==> config.mk <==
export PLATFORM = ihp-sg13g2
export DESIGN_NAME = lifo_arbiter
export DESIGN_NICKNAME = d
export VERILOG_FILES = /design/src/rtl/lifo_arb_pkg.sv /design/src/rtl/lifo_arb_grant.sv /design/src/rtl/lifo_arbiter.sv
export SDC_FILE = /design/constraint.sdc
export NUM_CORES = 1
export LEC_CHECK = 0
export ABC_AREA = 1
export BUFFER_PORTS_ARGS = -buffer_cell sg13g2_buf_2
export CAP_MARGIN = 10
export CORE_MARGIN = 20
export CORE_UTILIZATION = 30
export DETAILED_ROUTE_END_ITERATION = 12
export GPL_TIMING_DRIVEN = 0
export PLACE_DENSITY = 0.61
export SETUP_SLACK_MARGIN = 0.4
export SKIP_LAST_GASP = 1
export SLEW_MARGIN = 15
export SYNTH_ARGS = -nofsm -noshare
export SYNTH_HDL_FRONTEND = slang
export SYNTH_SLANG_ARGS = --single-unit
==> constraint.sdc <==
create_clock -name clk -period 1.05 [get_ports clk]
set_input_delay 0.0525 -clock clk [delete_from_list [all_inputs] [get_ports clk]]
set_output_delay 0.0525 -clock clk [all_outputs]
set_load 0.1 [all_outputs]
==> src/rtl/lifo_arb_pkg.sv <==
// Shared types for the LIFO arbiter: FSM state encoding and request op encoding.
// Build option LIFO_ARB_RR_EN selects round-robin arbitration (default: fixed priority).
package lifo_arb_pkg;

    typedef enum logic [1:0] {
        IDLE  = 2'd0,
        ISSUE = 2'd1,
        WAIT  = 2'd2,
        RESP  = 2'd3
    } state_t;

    localparam logic OP_PUSH = 1'b1;

endpackage

==> src/rtl/lifo_arb_grant.sv <==
// Picks one eligible client per cycle and returns it one-hot and encoded.
// LIFO_ARB_RR_EN defined: search starts at i_rr_ptr; otherwise lowest index wins.
module lifo_arb_grant #(
    parameter int NUM_CLIENTS = 2,
    parameter int ID_WIDTH    = 1
) (
`ifdef LIFO_ARB_RR_EN
    input  logic [ID_WIDTH-1:0]    i_rr_ptr,
`endif
    input  logic [NUM_CLIENTS-1:0] i_eligible,
    output logic [NUM_CLIENTS-1:0] o_grant_oh,
    output logic [ID_WIDTH-1:0]    o_grant_idx,
    output logic                   o_grant_any
);

`ifdef LIFO_ARB_RR_EN
    always_comb begin
        int idx;
        idx         = 0;
        o_grant_oh  = '0;
        o_grant_idx = '0;
        o_grant_any = 1'b0;
        // Walk the clients in rotated order; the first eligible one wins.
        for (int k = 0; k < NUM_CLIENTS; k++) begin
            idx = (int'(i_rr_ptr) + k) % NUM_CLIENTS;
            if (!o_grant_any && i_eligible[idx]) begin
                o_grant_any     = 1'b1;
                o_grant_idx     = ID_WIDTH'(idx);
                o_grant_oh[idx] = 1'b1;
            end
        end
    end
`else
    always_comb begin
        o_grant_oh  = '0;
        o_grant_idx = '0;
        o_grant_any = 1'b0;
        for (int k = 0; k < NUM_CLIENTS; k++) begin
            if (!o_grant_any && i_eligible[k]) begin
                o_grant_any   = 1'b1;
                o_grant_idx   = ID_WIDTH'(k);
                o_grant_oh[k] = 1'b1;
            end
        end
    end
`endif

endmodule

==> src/rtl/lifo_arbiter.sv <==
// Shares one LIFO between NUM_CLIENTS push/pop requesters; one LIFO op in flight at a time.
// Build option LIFO_ARB_RR_EN enables round-robin grant order (default: fixed priority).
module lifo_arbiter
    import lifo_arb_pkg::*;
#(
    parameter  int DATA_WIDTH  = 8,
    parameter  int NUM_CLIENTS = 2,
    localparam int ID_WIDTH    = $clog2(NUM_CLIENTS)
) (
    input  logic                              clk,
    input  logic                              rst_n,
    input  logic [NUM_CLIENTS-1:0]            req_valid,
    input  logic [NUM_CLIENTS-1:0]            req_push,
    input  logic [NUM_CLIENTS*DATA_WIDTH-1:0] req_data,
    output logic [NUM_CLIENTS-1:0]            req_ready,
    output logic                              rsp_valid,
    output logic [ID_WIDTH-1:0]               rsp_id,
    output logic [DATA_WIDTH-1:0]             rsp_data,
    input  logic                              rsp_ready,
    output logic                              lifo_write_en,
    output logic                              lifo_read_en,
    output logic [DATA_WIDTH-1:0]             lifo_data_in,
    input  logic [DATA_WIDTH-1:0]             lifo_data_out,
    input  logic                              lifo_full,
    input  logic                              lifo_empty,
    output logic                              busy
);

    state_t                  r_state;
    state_t                  w_state_next;
    logic                    r_write_en;
    logic                    r_read_en;
    logic [DATA_WIDTH-1:0]   r_data;
    logic [ID_WIDTH-1:0]     r_id;
    logic [DATA_WIDTH-1:0]   r_rsp_data;
    logic [ID_WIDTH-1:0]     r_rsp_id;
    logic [NUM_CLIENTS-1:0]  w_eligible;
    logic [NUM_CLIENTS-1:0]  w_grant_oh;
    logic [ID_WIDTH-1:0]     w_grant_idx;
    logic                    w_grant_any;
    logic                    w_grant_push;
    logic [DATA_WIDTH-1:0]   w_grant_data;
`ifdef LIFO_ARB_RR_EN
    logic [ID_WIDTH-1:0]     r_rr_ptr;
`endif

    // Flags are only meaningful in IDLE, when no op is still in flight.
    generate
        for (genvar gi = 0; gi < NUM_CLIENTS; gi++) begin : g_elig
            assign w_eligible[gi] = req_valid[gi] &
                                    ((req_push[gi] == OP_PUSH) ? !lifo_full : !lifo_empty);
        end
    endgenerate

    lifo_arb_grant #(
        .NUM_CLIENTS (NUM_CLIENTS),
        .ID_WIDTH    (ID_WIDTH)
    ) u_grant (
`ifdef LIFO_ARB_RR_EN
        .i_rr_ptr    (r_rr_ptr),
`endif
        .i_eligible  (w_eligible),
        .o_grant_oh  (w_grant_oh),
        .o_grant_idx (w_grant_idx),
        .o_grant_any (w_grant_any)
    );

    assign w_grant_push = (req_push[w_grant_idx] == OP_PUSH);
    assign w_grant_data = req_data[int'(w_grant_idx)*DATA_WIDTH +: DATA_WIDTH];

    always_ff @(posedge clk or negedge rst_n) begin
        if (!rst_n) begin
            r_state    <= IDLE;
            r_write_en <= 1'b0;
            r_read_en  <= 1'b0;
            r_data     <= '0;
            r_id       <= '0;
            r_rsp_data <= '0;
            r_rsp_id   <= '0;
`ifdef LIFO_ARB_RR_EN
            r_rr_ptr   <= '0;
`endif
        end else begin
            r_state    <= w_state_next;
            r_write_en <= 1'b0;
            r_read_en  <= 1'b0;
            if (r_state == IDLE && w_grant_any) begin
                r_write_en <= w_grant_push;
                r_read_en  <= !w_grant_push;
                r_data     <= w_grant_data;
                r_id       <= w_grant_idx;
`ifdef LIFO_ARB_RR_EN
                r_rr_ptr   <= (w_grant_idx == ID_WIDTH'(NUM_CLIENTS-1)) ? '0
                                                                        : w_grant_idx + 1'b1;
`endif
            end
            if (r_state == WAIT) begin
                r_rsp_data <= lifo_data_out;
                r_rsp_id   <= r_id;
            end
        end
    end

    always_comb begin
        w_state_next = r_state;
        unique case (r_state)
            IDLE:    if (w_grant_any) w_state_next = ISSUE;
            ISSUE:   w_state_next = r_write_en ? IDLE : WAIT;
            WAIT:    w_state_next = RESP;
            RESP:    if (rsp_ready) w_state_next = IDLE;
            default: w_state_next = IDLE;
        endcase
    end

    always_comb begin
        req_ready     = (r_state == IDLE) ? w_grant_oh : '0;
        rsp_valid     = (r_state == RESP);
        busy          = (r_state != IDLE);
        rsp_id        = r_rsp_id;
        rsp_data      = r_rsp_data;
        lifo_write_en = r_write_en;
        lifo_read_en  = r_read_en;
        lifo_data_in  = r_data;
    end

endmodule

======== After elaboration in Yosys (flattened, before gate mapping) ========
Cells that the tools add are included.
word-level totals
  register bits ........................... 22
  output and inout bits ................... 23
cells by class
  order comparisons ....................... 1
  equal/unequal tests ..................... 5
  shifts and indexed selects .............. 1
  muxes and demuxes ....................... 14
  bitwise operators ....................... 2
  reductions and logical operators ........ 9
operator list
  cell                                                                           count
  16-bit by 5-bit indexed part select with 8-bit output                          1
  1-bit two-way mux                                                              9
  2-bit two-way mux                                                              4
  2-bit case mux with 4 select lines                                             1
  2-bit == test (second input constant)                                          2
  1-bit zero test                                                                4
  1-bit bitwise AND                                                              2
  2-bit by 1-bit == test with 1-bit output (second input constant)               1
  1-bit logical AND                                                              2
  2-bit zero test                                                                1
  1-bit by 2-bit less-than comparator with 1-bit output (second input constant)  1
  2-bit by 1-bit inequality test with 1-bit output (second input constant)       1
  2-bit inequality test (second input constant)                                  1
  2-bit AND reduction                                                            1
  2-bit nonzero test                                                             1

======== Depth between registers and ports, before layout ========
Gate-level depths: netlist of the first run.
  word-level depth ........................ 11
  depth in mapped cells ................... 8
  gate-level depth less buffers ........... 7

======== Cells and area by module ========
A second synthesis of the first run with hierarchy kept.
second synthesis, totals
  cell total of the unflattened synthesis .. 137
  area total of the unflattened synthesis .. 1963.2 µm²
modules (own cells, without submodules)
  module          instances  cells each  area an instance (µm²)  sequential area each (µm²)
  lifo_arbiter    1          131         1908.7                  1077.8
  lifo_arb_grant  1          6           54.4                    0.0

======== Least setup slack after synthesis of the first run ========
Ideal clock, no wire load.
  path kind ............................... flip-flop to output port
  start ................................... register r_state[1]
  end ..................................... output req_ready[0]
  arrival ................................. 1.288 ns
  required time ........................... 0.998 ns
  setup slack ............................. -0.291 ns
  stages on the path, launching flop included .. 4
  path buffers ............................ 0
  cell sequence ........................... dfrbpq_1 -> nor2_2 -> inv_1 -> nor2_1
between the ends
  longest elaborated chain between the ends .. 2
ends and longest elaborated chain
  item                    RTL line             text
  from (decl)             lifo_arbiter.sv:29   state_t r_state;
  from (signal assigned)  lifo_arbiter.sv:84   r_state <= w_state_next;
  2-bit zero test         lifo_arbiter.sv:116  req_ready = (r_state == IDLE) ? w_grant_oh : '0;
  2-bit two-way mux       lifo_arbiter.sv:116
  to (decl)               lifo_arbiter.sv:15   output logic [NUM_CLIENTS-1:0] req_ready,
No other way between the ends.

======== Worst setup path in the final report of the first run ========
  start ................................... register r_state[1]
  end ..................................... register r_rsp_data[1] (netlist: rsp_data[1])
between the ends
  longest elaborated chain between the ends .. 1
ends and longest elaborated chain
  item                  RTL line            text
  2-bit == test         lifo_arbiter.sv:97  if (r_state == WAIT) begin
  to (signal assigned)  lifo_arbiter.sv:98  r_rsp_data <= lifo_data_out;
  to (decl)             lifo_arbiter.sv:35  logic [DATA_WIDTH-1:0] r_rsp_data;
No other way between the ends.
A chain may end at the register's enable or synchronous reset.

==> impl_metrics.env, run 1 <==
export IMPL_status="finished clean"
export IMPL_dp_hpwl_um=4160
export IMPL_max_cap_violations=0
export IMPL_die_w_um=122
export IMPL_syn_inst=126
export IMPL_path_max_fanout=8
export IMPL_cts_buffers=5
export IMPL_viasPerCell=5.03
export IMPL_cellPowerDensity_mw_per_mm2=1490
export IMPL_wirelength_um=5570
export IMPL_syn_area_mm2=0.00202
export IMPL_hold_violations=0
export IMPL_final_common_cell="buf_2"
export IMPL_metal3_length_um=2650
export IMPL_fillers=353
export IMPL_cts_root_buf="buf_4"
export IMPL_ys_ff_latch=22
export IMPL_fin_crit_sh_pct=88.0
export IMPL_clk_path_buf_depth=2
export IMPL_hp_class="input port to register"
export IMPL_timing_max_transition_violations_final=0
export IMPL_power_leakage_nw=206
export IMPL_syn2layout_area_growth_pct=68.1
export IMPL_tns_ns=0
export IMPL_gp_congestion=0.580
export IMPL_grt_overflow_total=0
export IMPL_grt_usage_pct=5.16
export IMPL_clk_pin_slew_ns=0.04
export IMPL_cts_hold_buf=0
export IMPL_cts_tree="built"
export IMPL_numPortBuffers=55
export IMPL_drv_fanout=0
export IMPL_relSlewSlack_pct=90.5
export IMPL_synth_nets=159
export IMPL_rows=20
export IMPL_n_tap_cell=0
export IMPL_fmax_mhz=1080
export IMPL_period_needed_ns=0.924
export IMPL_setup_viol=0
export IMPL_placed_cells=191
export IMPL_metal4_length_um=42
export IMPL_grt_pass1_vias=1200
export IMPL_tightest_slew_ns=0.238
export IMPL_insertion_delay_ns=0.19
export IMPL_yosys_warnings=1
export IMPL_worstSetupEndpointType="register"
export IMPL_layout_common_cells="buf_2 (35), nand2_1 (27), buf_4 (23)"
export IMPL_diodes=0
export IMPL_grt_max_degree=9
export IMPL_rsz0062_at_grt="true"
export IMPL_avgSynthCellArea_um2=16.0
export IMPL_whs_path_depth=2
export IMPL_start_kind="register"
export IMPL_yosysSeqAreaShare_pct=53.4
export IMPL_firstDrtPassIters=4
export IMPL_ir_worst_vdd_mv=7.05
export IMPL_final_layout_size_suffix_gt1_share_pct=49.1
export IMPL_start_util_pct=32.7
export IMPL_coreArea_mm2=0.00617
export IMPL_worstPathArrival_ns=1.00
export IMPL_ant_nets=0
export IMPL_finalNonFillerCells=220
export IMPL_drc=0
export IMPL_ys_types=19
export IMPL_reg2reg_depth=7
export IMPL_drt_iter0_drc=87
export IMPL_dieArea_mm2=0.0149
export IMPL_wirelength_metal2_um=2880
export IMPL_cp_required_ns=1.12
export IMPL_top_layer_used="Metal4"
export IMPL_io_pins=56
export IMPL_antenna_found_initial=0
export IMPL_grt_pass1_wl_um=8170
export IMPL_vias=1106
export IMPL_crit_type="register to register"
export IMPL_final_nets=252
export IMPL_die_y_um=122
export IMPL_worst_clock_skew_ns=0.00331
export IMPL_clkSinkCount=22
export IMPL_wl_per_cell_um=25.3
export IMPL_h_tree_depth=2
## sequential cells by signal, summed over array words and instances (netlist names)
register       cells
lifo_data_in       8
lifo_write_en      1
r_state            2
r_id               1
lifo_read_en       1
rsp_data           8
rsp_id             1
## per-stage QoR
step | util, % | total power, mW | hold WS, ns | worst slack, ns | cell area [um2]
3_3_place_gp | 41.9 | 3.90 | 0.207 | 0.130 | 2580
5_1_grt | 55.0 | 5.21 | 0.0212 | 0.0782 | 3390
2_1_floorplan | - | 3.49 | 0.134 | 0.214 | 2080
3_5_place_dp | 43.1 | 3.97 | 0.214 | -0.108 | 2660
6_report | 55.0 | 5.04 | 0.0131 | 0.126 | 3390
4_1_cts | 52.5 | 4.93 | 0.0118 | 0.130 | 3240
## cells in the mapped netlist
cell type,n,area (um2)
a21oi_1,1,9.07
a21oi_2,1,14.5
a221oi_1,1,14.5
and3_1,1,12.7
buf_2,1,9.07
buf_4,2,29.0
buf_8,2,47.2
dfrbpq_1,22,1080
inv_1,22,120
inv_2,2,14.5
inv_4,1,10.9
mux2_1,8,145
nand2_1,32,232
nand2_2,3,32.7
nand3_1,21,191
nor2_1,1,7.26
nor2_2,1,10.9
nor2b_2,1,12.7
o21ai_1,3,27.2
## critical path, stage by stage (launching register included)
cell and delay [ns]:
dfrbpq_2 0.20, buf_1 0.09, buf_8 0.08, buf_2 0.07, nand2_2 0.06, buf_8 0.09
buf_16 0.08, mux2_1 0.13
## repair_timing
action / 4_1_cts / 5_1_grt
pin swaps: 3 / 3
setup buffers: 17 / 4
resized for setup: 51 / 13
endpoints found under the setup margin: 42 / 30
## final cells by class
class,count,area [um2],share of cell area [%]
clock buffers,6,79.8,2.35
flip-flops and latches,22,1100,32.4
plain buffers,5,109,3.21
repair buffers,86,1190,35.0
inverters,25,169,4.98
multi-input cells,74,737,21.7
clock inverters,2,10.9,0.321
## routing by layer
metal / vias to the layer above / GRT usage (%)
Metal2: 489 / 12.2
Metal1: 601 / -
Metal5: - / 0
Metal4: 0 / 0
Metal3: 16 / 8.86
## cells by family (layout without fill, tap and decap cells)
kind of cell | Yosys count | after routing | synth area share [%]
mux | 8 | 8 | 7.19
compound gates | 6 | 6 | 3.24
buf+inv | 30 | 124 | 11.4
flops | 22 | 22 | 53.4
simple gates | 60 | 60 | 24.7
## power by group
part	total (mW)	internal (mW)	switching (mW)
clock network	0.375	0.192	0.183
logic	2.84	1.11	1.73
registers	1.82	1.68	0.139
## final timing paths
path | start | to | slack, ns
max | r_state[1]$_DFFE_PN0P_ | rsp_data[1]$_DFFE_PN0P_ | 0.13
min | rsp_ready | r_state[1]$_DFFE_PN0P_ | 0.01
max reg2reg | r_state[1]$_DFFE_PN0P_ | rsp_data[1]$_DFFE_PN0P_ | 0.13
min reg2reg | lifo_write_en$_DFF_PN0_ | r_state[1]$_DFFE_PN0P_ | 0.29
max in group asynchronous | rst_n | rsp_data[4]$_DFFE_PN0P_ | 0.54
min in group asynchronous | rst_n | rsp_data[2]$_DFFE_PN0P_ | 0.21
(Power assumes the default switching activity.)
==> run 2, diff against run 1 <==
- SETUP_SLACK_MARGIN: 0.4 -> not set
- SLEW_MARGIN: 15 -> 10
==> run 2 against run 1 <==
Critical path depth increased by 2; clock skew is 0.00067 ns higher; worst hold slack gained 0.0030 ns; largest power group unchanged.
==> impl_metrics.env, run 2 (same netlist as run 1, synthesis figures left out) <==
export IMPL_status="finished clean"
export IMPL_rrSetupSlack_ns=0.11
export IMPL_grt_use_metal4_pct=0
export IMPL_cts_buffers=5
export IMPL_clk_path_buf_depth=2
export IMPL_drc=0
export IMPL_p_comb_share_pct=49.6
export IMPL_fmax_mhz=995
export IMPL_cellPowerDensity_mw_per_mm2=1570
export IMPL_ir_worst_vdd_mv=22.7
export IMPL_start_util_pct=32.7
export IMPL_hold_end="r_state[0]$_DFFE_PN0P_"
export IMPL_timing_max_transition_violations_final=0
export IMPL_dieArea_mm2=0.0149
export IMPL_coreArea_mm2=0.00617
export IMPL_clk_pin_slew_ns=0.04
export IMPL_power_leakage_nw=228
export IMPL_cts_hold_buf=0
export IMPL_drt_iter0_drc=35
export IMPL_worstPathArrival_ns=0.95
export IMPL_p_int_mw=2.33
export IMPL_numPortBuffers=55
export IMPL_drv_fanout=0
export IMPL_finalHoldWorstSlack_ns=0.0161
export IMPL_clkSinkCount=22
export IMPL_die_y_um=122
export IMPL_reg2reg_depth=7
export IMPL_insertion_delay_ns=0.19
export IMPL_gp_congestion=0.570
export IMPL_period_needed_ns=1.01
export IMPL_relSlewSlack_pct=90.4
export IMPL_start_kind="input port"
export IMPL_postPlaceCellArea_mm2=0.00259
export IMPL_hp_start="rsp_ready"
export IMPL_ant_nets=0
export IMPL_wl_per_cell_um=24.6
export IMPL_busiest_layer="Metal2"
export IMPL_final_common_cell="buf_2"
export IMPL_max_cap_violations=0
export IMPL_grtUsagemetal3_pct=7.62
export IMPL_worstSetupEndpointType="output pin"
export IMPL_wirelength_um=4880
export IMPL_power_switching_mw=1.89
export IMPL_cts_root_buf="buf_4"
export IMPL_h_tree_depth=2
export IMPL_n_tap_cell=0
export IMPL_r2r_start="r_state[1]$_DFFE_PN0P_"
export IMPL_rows=20
export IMPL_syn2layout_area_growth_pct=33.2
export IMPL_grt_pass1_vias=1115
export IMPL_die_w_um=122
export IMPL_crit_type="input port to output pin"
export IMPL_pwr_share_clk_pct=8.7
export IMPL_cts_tree="built"
export IMPL_swShare_pct=44.8
export IMPL_hold_violations=0
export IMPL_rsz0062_at_grt="true"
export IMPL_path_max_fanout=8
export IMPL_grt_usage_pct=4.73
export IMPL_dp_hpwl_um=4120
export IMPL_antenna_found_initial=0
export IMPL_fillers=404
export IMPL_grtUsagemetal2_pct=11.8
export IMPL_fin_crit_sh_pct=95.7
export IMPL_tightest_slew_ns=0.240
export IMPL_worst_clock_skew_ns=0.00399
export IMPL_viasPerCell=5.06
export IMPL_hp_class="input port to register"
export IMPL_vias=1002
export IMPL_io_pins=56
export IMPL_final_nets=231
export IMPL_reg2reg_to="lifo_data_in[3]$_DFFE_PN0P_"
export IMPL_finalInstanceArea_mm2=0.00269
export IMPL_layout_common_cells="buf_2 (57), nand2_1 (32), inv_1 (23)"
export IMPL_grt_max_degree=9
export IMPL_p_seq_share_pct=41.7
export IMPL_firstDrtPassIters=4
export IMPL_grt_pass1_wl_um=7470
export IMPL_diodes=0
export IMPL_grt_overflow_total=0
export IMPL_setup_viol=0
export IMPL_cp_required_ns=1.00
export IMPL_whs_path_depth=2
export IMPL_final_layout_size_suffix_gt1_share_pct=39.4
run 2: changes by cell type in the layout (fill, tap and decap cells not counted), moves of 11 or more:
cell / change
buf_8: -11
buf_1: -12
dfrbpq_2: -12
buf_4: -15
dfrbpq_1: +12
buf_2: +22
run 2: routing by layer:
layer,wire length [um],vias up
Metal1,-,554
Metal2,2610,438
Metal3,2240,10
Metal4,26,0
Metal5,0,-
run 2: cell type report:
cell class,count,area [um2],share of cell area (%)
Clock buffer,5,72.6,2.70
Multi-Input combinational cell,74,713,26.5
Inverter,25,147,5.47
Buffer,5,85.3,3.17
Sequential cell,22,1080,40.1
Clock inverter,2,10.9,0.405
Timing Repair Buffer,65,581,21.6
run 2: worst max path at each step:
stage | from | to | slack (ns) | cells after the start
detailed placement | req_push[0] | req_ready[1] | -0.03 | 10
global route | req_push[1] | req_ready[1] | -0.02 | 9
finish | req_push[1] | req_ready[1] | 0.04 | 9
global placement | req_push[0] | req_ready[1] | 0.17 | 9
CTS | req_push[0] | req_ready[1] | 0.02 | 10
floorplan | r_state[1]$_DFFE_PN0P_ | lifo_write_en$_DFF_PN0_ | 0.14 | 5
run 2: power by group through the flow:
stage	registers, mW	clock network, mW	logic (mW)
after floorplan	2.83	0	0.583
after global placement	1.77	0	2.06
after detailed placement	1.77	0	2.11
after CTS	1.76	0.376	2.11
after global routing	1.79	0.404	2.20
final	1.76	0.367	2.09
run 2: repair_timing:
item / in CTS / in global routing
setup buffers: 0 / 0
resized for setup: 1 / 2
endpoints found under the setup margin: 1 / 8
hold endpoints to repair: 0 / 0
run 2: metrics by stage:
stage | worst slack (ns) | cells | TNS (ns) | total power [mW] | util [%]
after floorplan | 0.143 | 126 | 0 | 3.41 | -
after global placement | 0.167 | 181 | 0 | 3.83 | 40.9
after detailed placement | -0.0261 | 191 | -0.0261 | 3.88 | 42.1
after CTS | 0.0189 | 198 | 0 | 4.26 | 43.5
after global routing | -0.0245 | 198 | -0.0245 | 4.39 | 43.6
final | 0.0448 | 198 | 0 | 4.22 | 43.6
run 2: worst max-delay path, stage by stage:
cell and delay (ns):
buf_2 0.06, inv_2 0.03, nand2_1 0.04, nor2b_2 0.14
buf_8 0.10, buf_1 0.17, nand3_1 0.14, inv_1 0.05
buf_4 0.17
==> run 3, diff against run 2 <==
- CORE_UTILIZATION: 30 -> 35
- PLACE_DENSITY: 0.61 -> 0.69
- clock period: 1.05 -> 1.3 ns (I/O delays scaled with it)
==> run 3 against run 2 <==
Worst hold slack gained 0.012 ns; sequential power down 19%; clock power shrank 21%; total power shrank 20%; register-to-register slack gained 0.14 ns; utilization grew 5.9 points; critical path depth unchanged; sequential share of layout area grew 0.16 points; via count is 2.3% higher; first-iteration DRC count is 71% higher; largest cell class unchanged; largest power group unchanged.
==> impl_metrics.env, run 3 (same netlist as run 1, synthesis figures left out) <==
export IMPL_grt_overflow_total=0
export IMPL_coreArea_mm2=0.00541
export IMPL_fillers=334
export IMPL_r2r_start="r_state[1]$_DFFE_PN0P_"
export IMPL_seq_area_mm2=0.00108
export IMPL_hold_violations=0
export IMPL_setup_viol=0
export IMPL_totalPowerFinal_mw=3.39
export IMPL_hp_class="input port to register"
export IMPL_cts_root_buf="buf_4"
export IMPL_p_int_mw=1.88
export IMPL_start_util_pct=37.3
export IMPL_timing_max_transition_violations_final=0
export IMPL_h_tree_depth=2
export IMPL_p_comb_share_pct=49.5
export IMPL_insertion_delay_ns=0.19
export IMPL_syn2layout_area_growth_pct=32.6
export IMPL_cts_buffers=5
export IMPL_rsz0062_at_grt="false"
export IMPL_fin_crit_sh_pct=84.5
export IMPL_final_layout_size_suffix_gt1_share_pct=37.9
export IMPL_post_cts_setup_buffers=0
export IMPL_swShare_pct=44.6
export IMPL_dieArea_mm2=0.0134
export IMPL_crit_type="input port to output pin"
export IMPL_status="finished clean"
export IMPL_gp_congestion=0.569
export IMPL_cts_tree="built"
export IMPL_power_switching_mw=1.51
export IMPL_metal3_length_um=2220
export IMPL_max_cap_violations=0
export IMPL_cts_resized=0
export IMPL_drv_fanout=0
export IMPL_rows=19
export IMPL_numPortBuffers=55
export IMPL_ir_worst_vdd_mv=10.9
export IMPL_fin_ws_ns=0.202
export IMPL_path_max_fanout=8
export IMPL_antenna_found_initial=0
export IMPL_startpoint="req_push[0]"
export IMPL_die_y_um=116
export IMPL_clk_pin_slew_ns=0.04
export IMPL_slowest_delay_ns=0.22
export IMPL_pwr_share_clk_pct=8.6
export IMPL_viasPerCell=5.18
export IMPL_dp_slack_ns=0.182
export IMPL_cp_required_ns=1.24
export IMPL_final_nets=231
export IMPL_metal4_length_um=136
export IMPL_multi_input_area_um2=713
export IMPL_n_tap_cell=0
export IMPL_grt_pass1_vias=1128
export IMPL_period_needed_ns=1.10
export IMPL_drt_iter0_drc=60
export IMPL_fmax_mhz=911
export IMPL_hp_start="rsp_ready"
export IMPL_diodes=0
export IMPL_tns_ns=0
export IMPL_firstDrtPassIters=4
export IMPL_die_w_um=116
export IMPL_wl_per_cell_um=23.9
export IMPL_relSlewSlack_pct=90.7
export IMPL_grt_usage_pct=5.01
export IMPL_clk_path_buf_depth=2
export IMPL_worst_clock_skew_ns=0.00310
export IMPL_clkSinkCount=22
export IMPL_grt_max_degree=9
export IMPL_layout_common_cells="buf_2 (56), nand2_1 (32), inv_1 (24)"
export IMPL_drc=0
export IMPL_power_leakage_nw=184
export IMPL_cts_hold_buf=0
export IMPL_vias=1025
export IMPL_tightest_slew_ns=0.233
export IMPL_p_seq_share_pct=42.0
export IMPL_final_common_cell="buf_2"
export IMPL_wirelength_um=4740
export IMPL_worstSetupEndpointType="output pin"
export IMPL_ant_nets=0
export IMPL_wirelength_metal2_um=2380
export IMPL_cellPowerDensity_mw_per_mm2=1270
export IMPL_grt_pass1_wl_um=7490
export IMPL_start_kind="input port"
export IMPL_dp_hpwl_um=4070
export IMPL_crit_path_top_delay_cell="buf_2"
export IMPL_worstPathArrival_ns=1.03
export IMPL_io_pins=56
export IMPL_worstPathCellList="buf_2, nand2_1, nand3_1, buf_4, buf_4, buf_1, nand3_1, inv_1, buf_2"
-- run 3: power by group through the flow --
stage          registers [mW]  logic (mW)  clock network, mW
2_1_floorplan            2.28       0.469                  0
3_3_place_gp             1.43        1.66                  0
3_5_place_dp             1.44        1.70                  0
4_1_cts                  1.43        1.70              0.298
5_1_grt                  1.45        1.76              0.326
6_report                 1.42        1.68              0.290
-- run 3: path summary, 6_finish.rpt --
| path | to | slack [ns] | depth (start not counted) |
|---|---|---|---|
| setup / recovery | req_ready[1] | 0.20 | 9 |
| hold / removal | r_state[0]$_DFFE_PN0P_ | 0.03 | 2 |
| hold reg to reg | r_state[1]$_DFFE_PN0P_ | 0.29 | 1 |
| max in group asynchronous | lifo_data_in[7]$_DFFE_PN0P_ | 0.79 | 3 |
| min in group asynchronous | lifo_data_in[5]$_DFFE_PN0P_ | 0.21 | 2 |
| setup reg to reg | lifo_data_in[5]$_DFFE_PN0P_ | 0.25 | 7 |
-- run 3: critical path, delay by kind of cell --
family | cells | cell delay [ns]
buf+inv | 6 | 0.70
simple gates | 3 | 0.26
-- run 3: layout make-up --
class,instances,area share [%]
flip-flops and latches,22,40.3
multi-input cells,74,26.6
repair buffers,65,21.4
inverters,25,5.42
plain buffers,5,3.19
clock buffers,5,2.71
clock inverters,2,0.407
-- run 3: layer usage --
layer / vias up / part of all wire (%) / global-route usage (%)
Metal2: 446 / 50 / 11.7
Metal5: - / 0 / 0
Metal4: 0 / 2.9 / 0.210
Metal3: 23 / 47 / 8.50
Metal1: 556 / - / -
-- run 3: through the flow --
| stage | std cells | utilization [%] | hold slack, ns | instance area (um2) |
|---|---|---|---|---|
| after detailed placement | 191 | 47.9 | 0.224 | 2590 |
| final | 198 | 49.4 | 0.0283 | 2680 |
| after global placement | 181 | 46.6 | 0.220 | 2520 |
| after CTS | 198 | 49.4 | 0.0267 | 2680 |
| after floorplan | 126 | - | 0.147 | 2020 |
| after global routing | 198 | 49.4 | 0.0234 | 2680 |
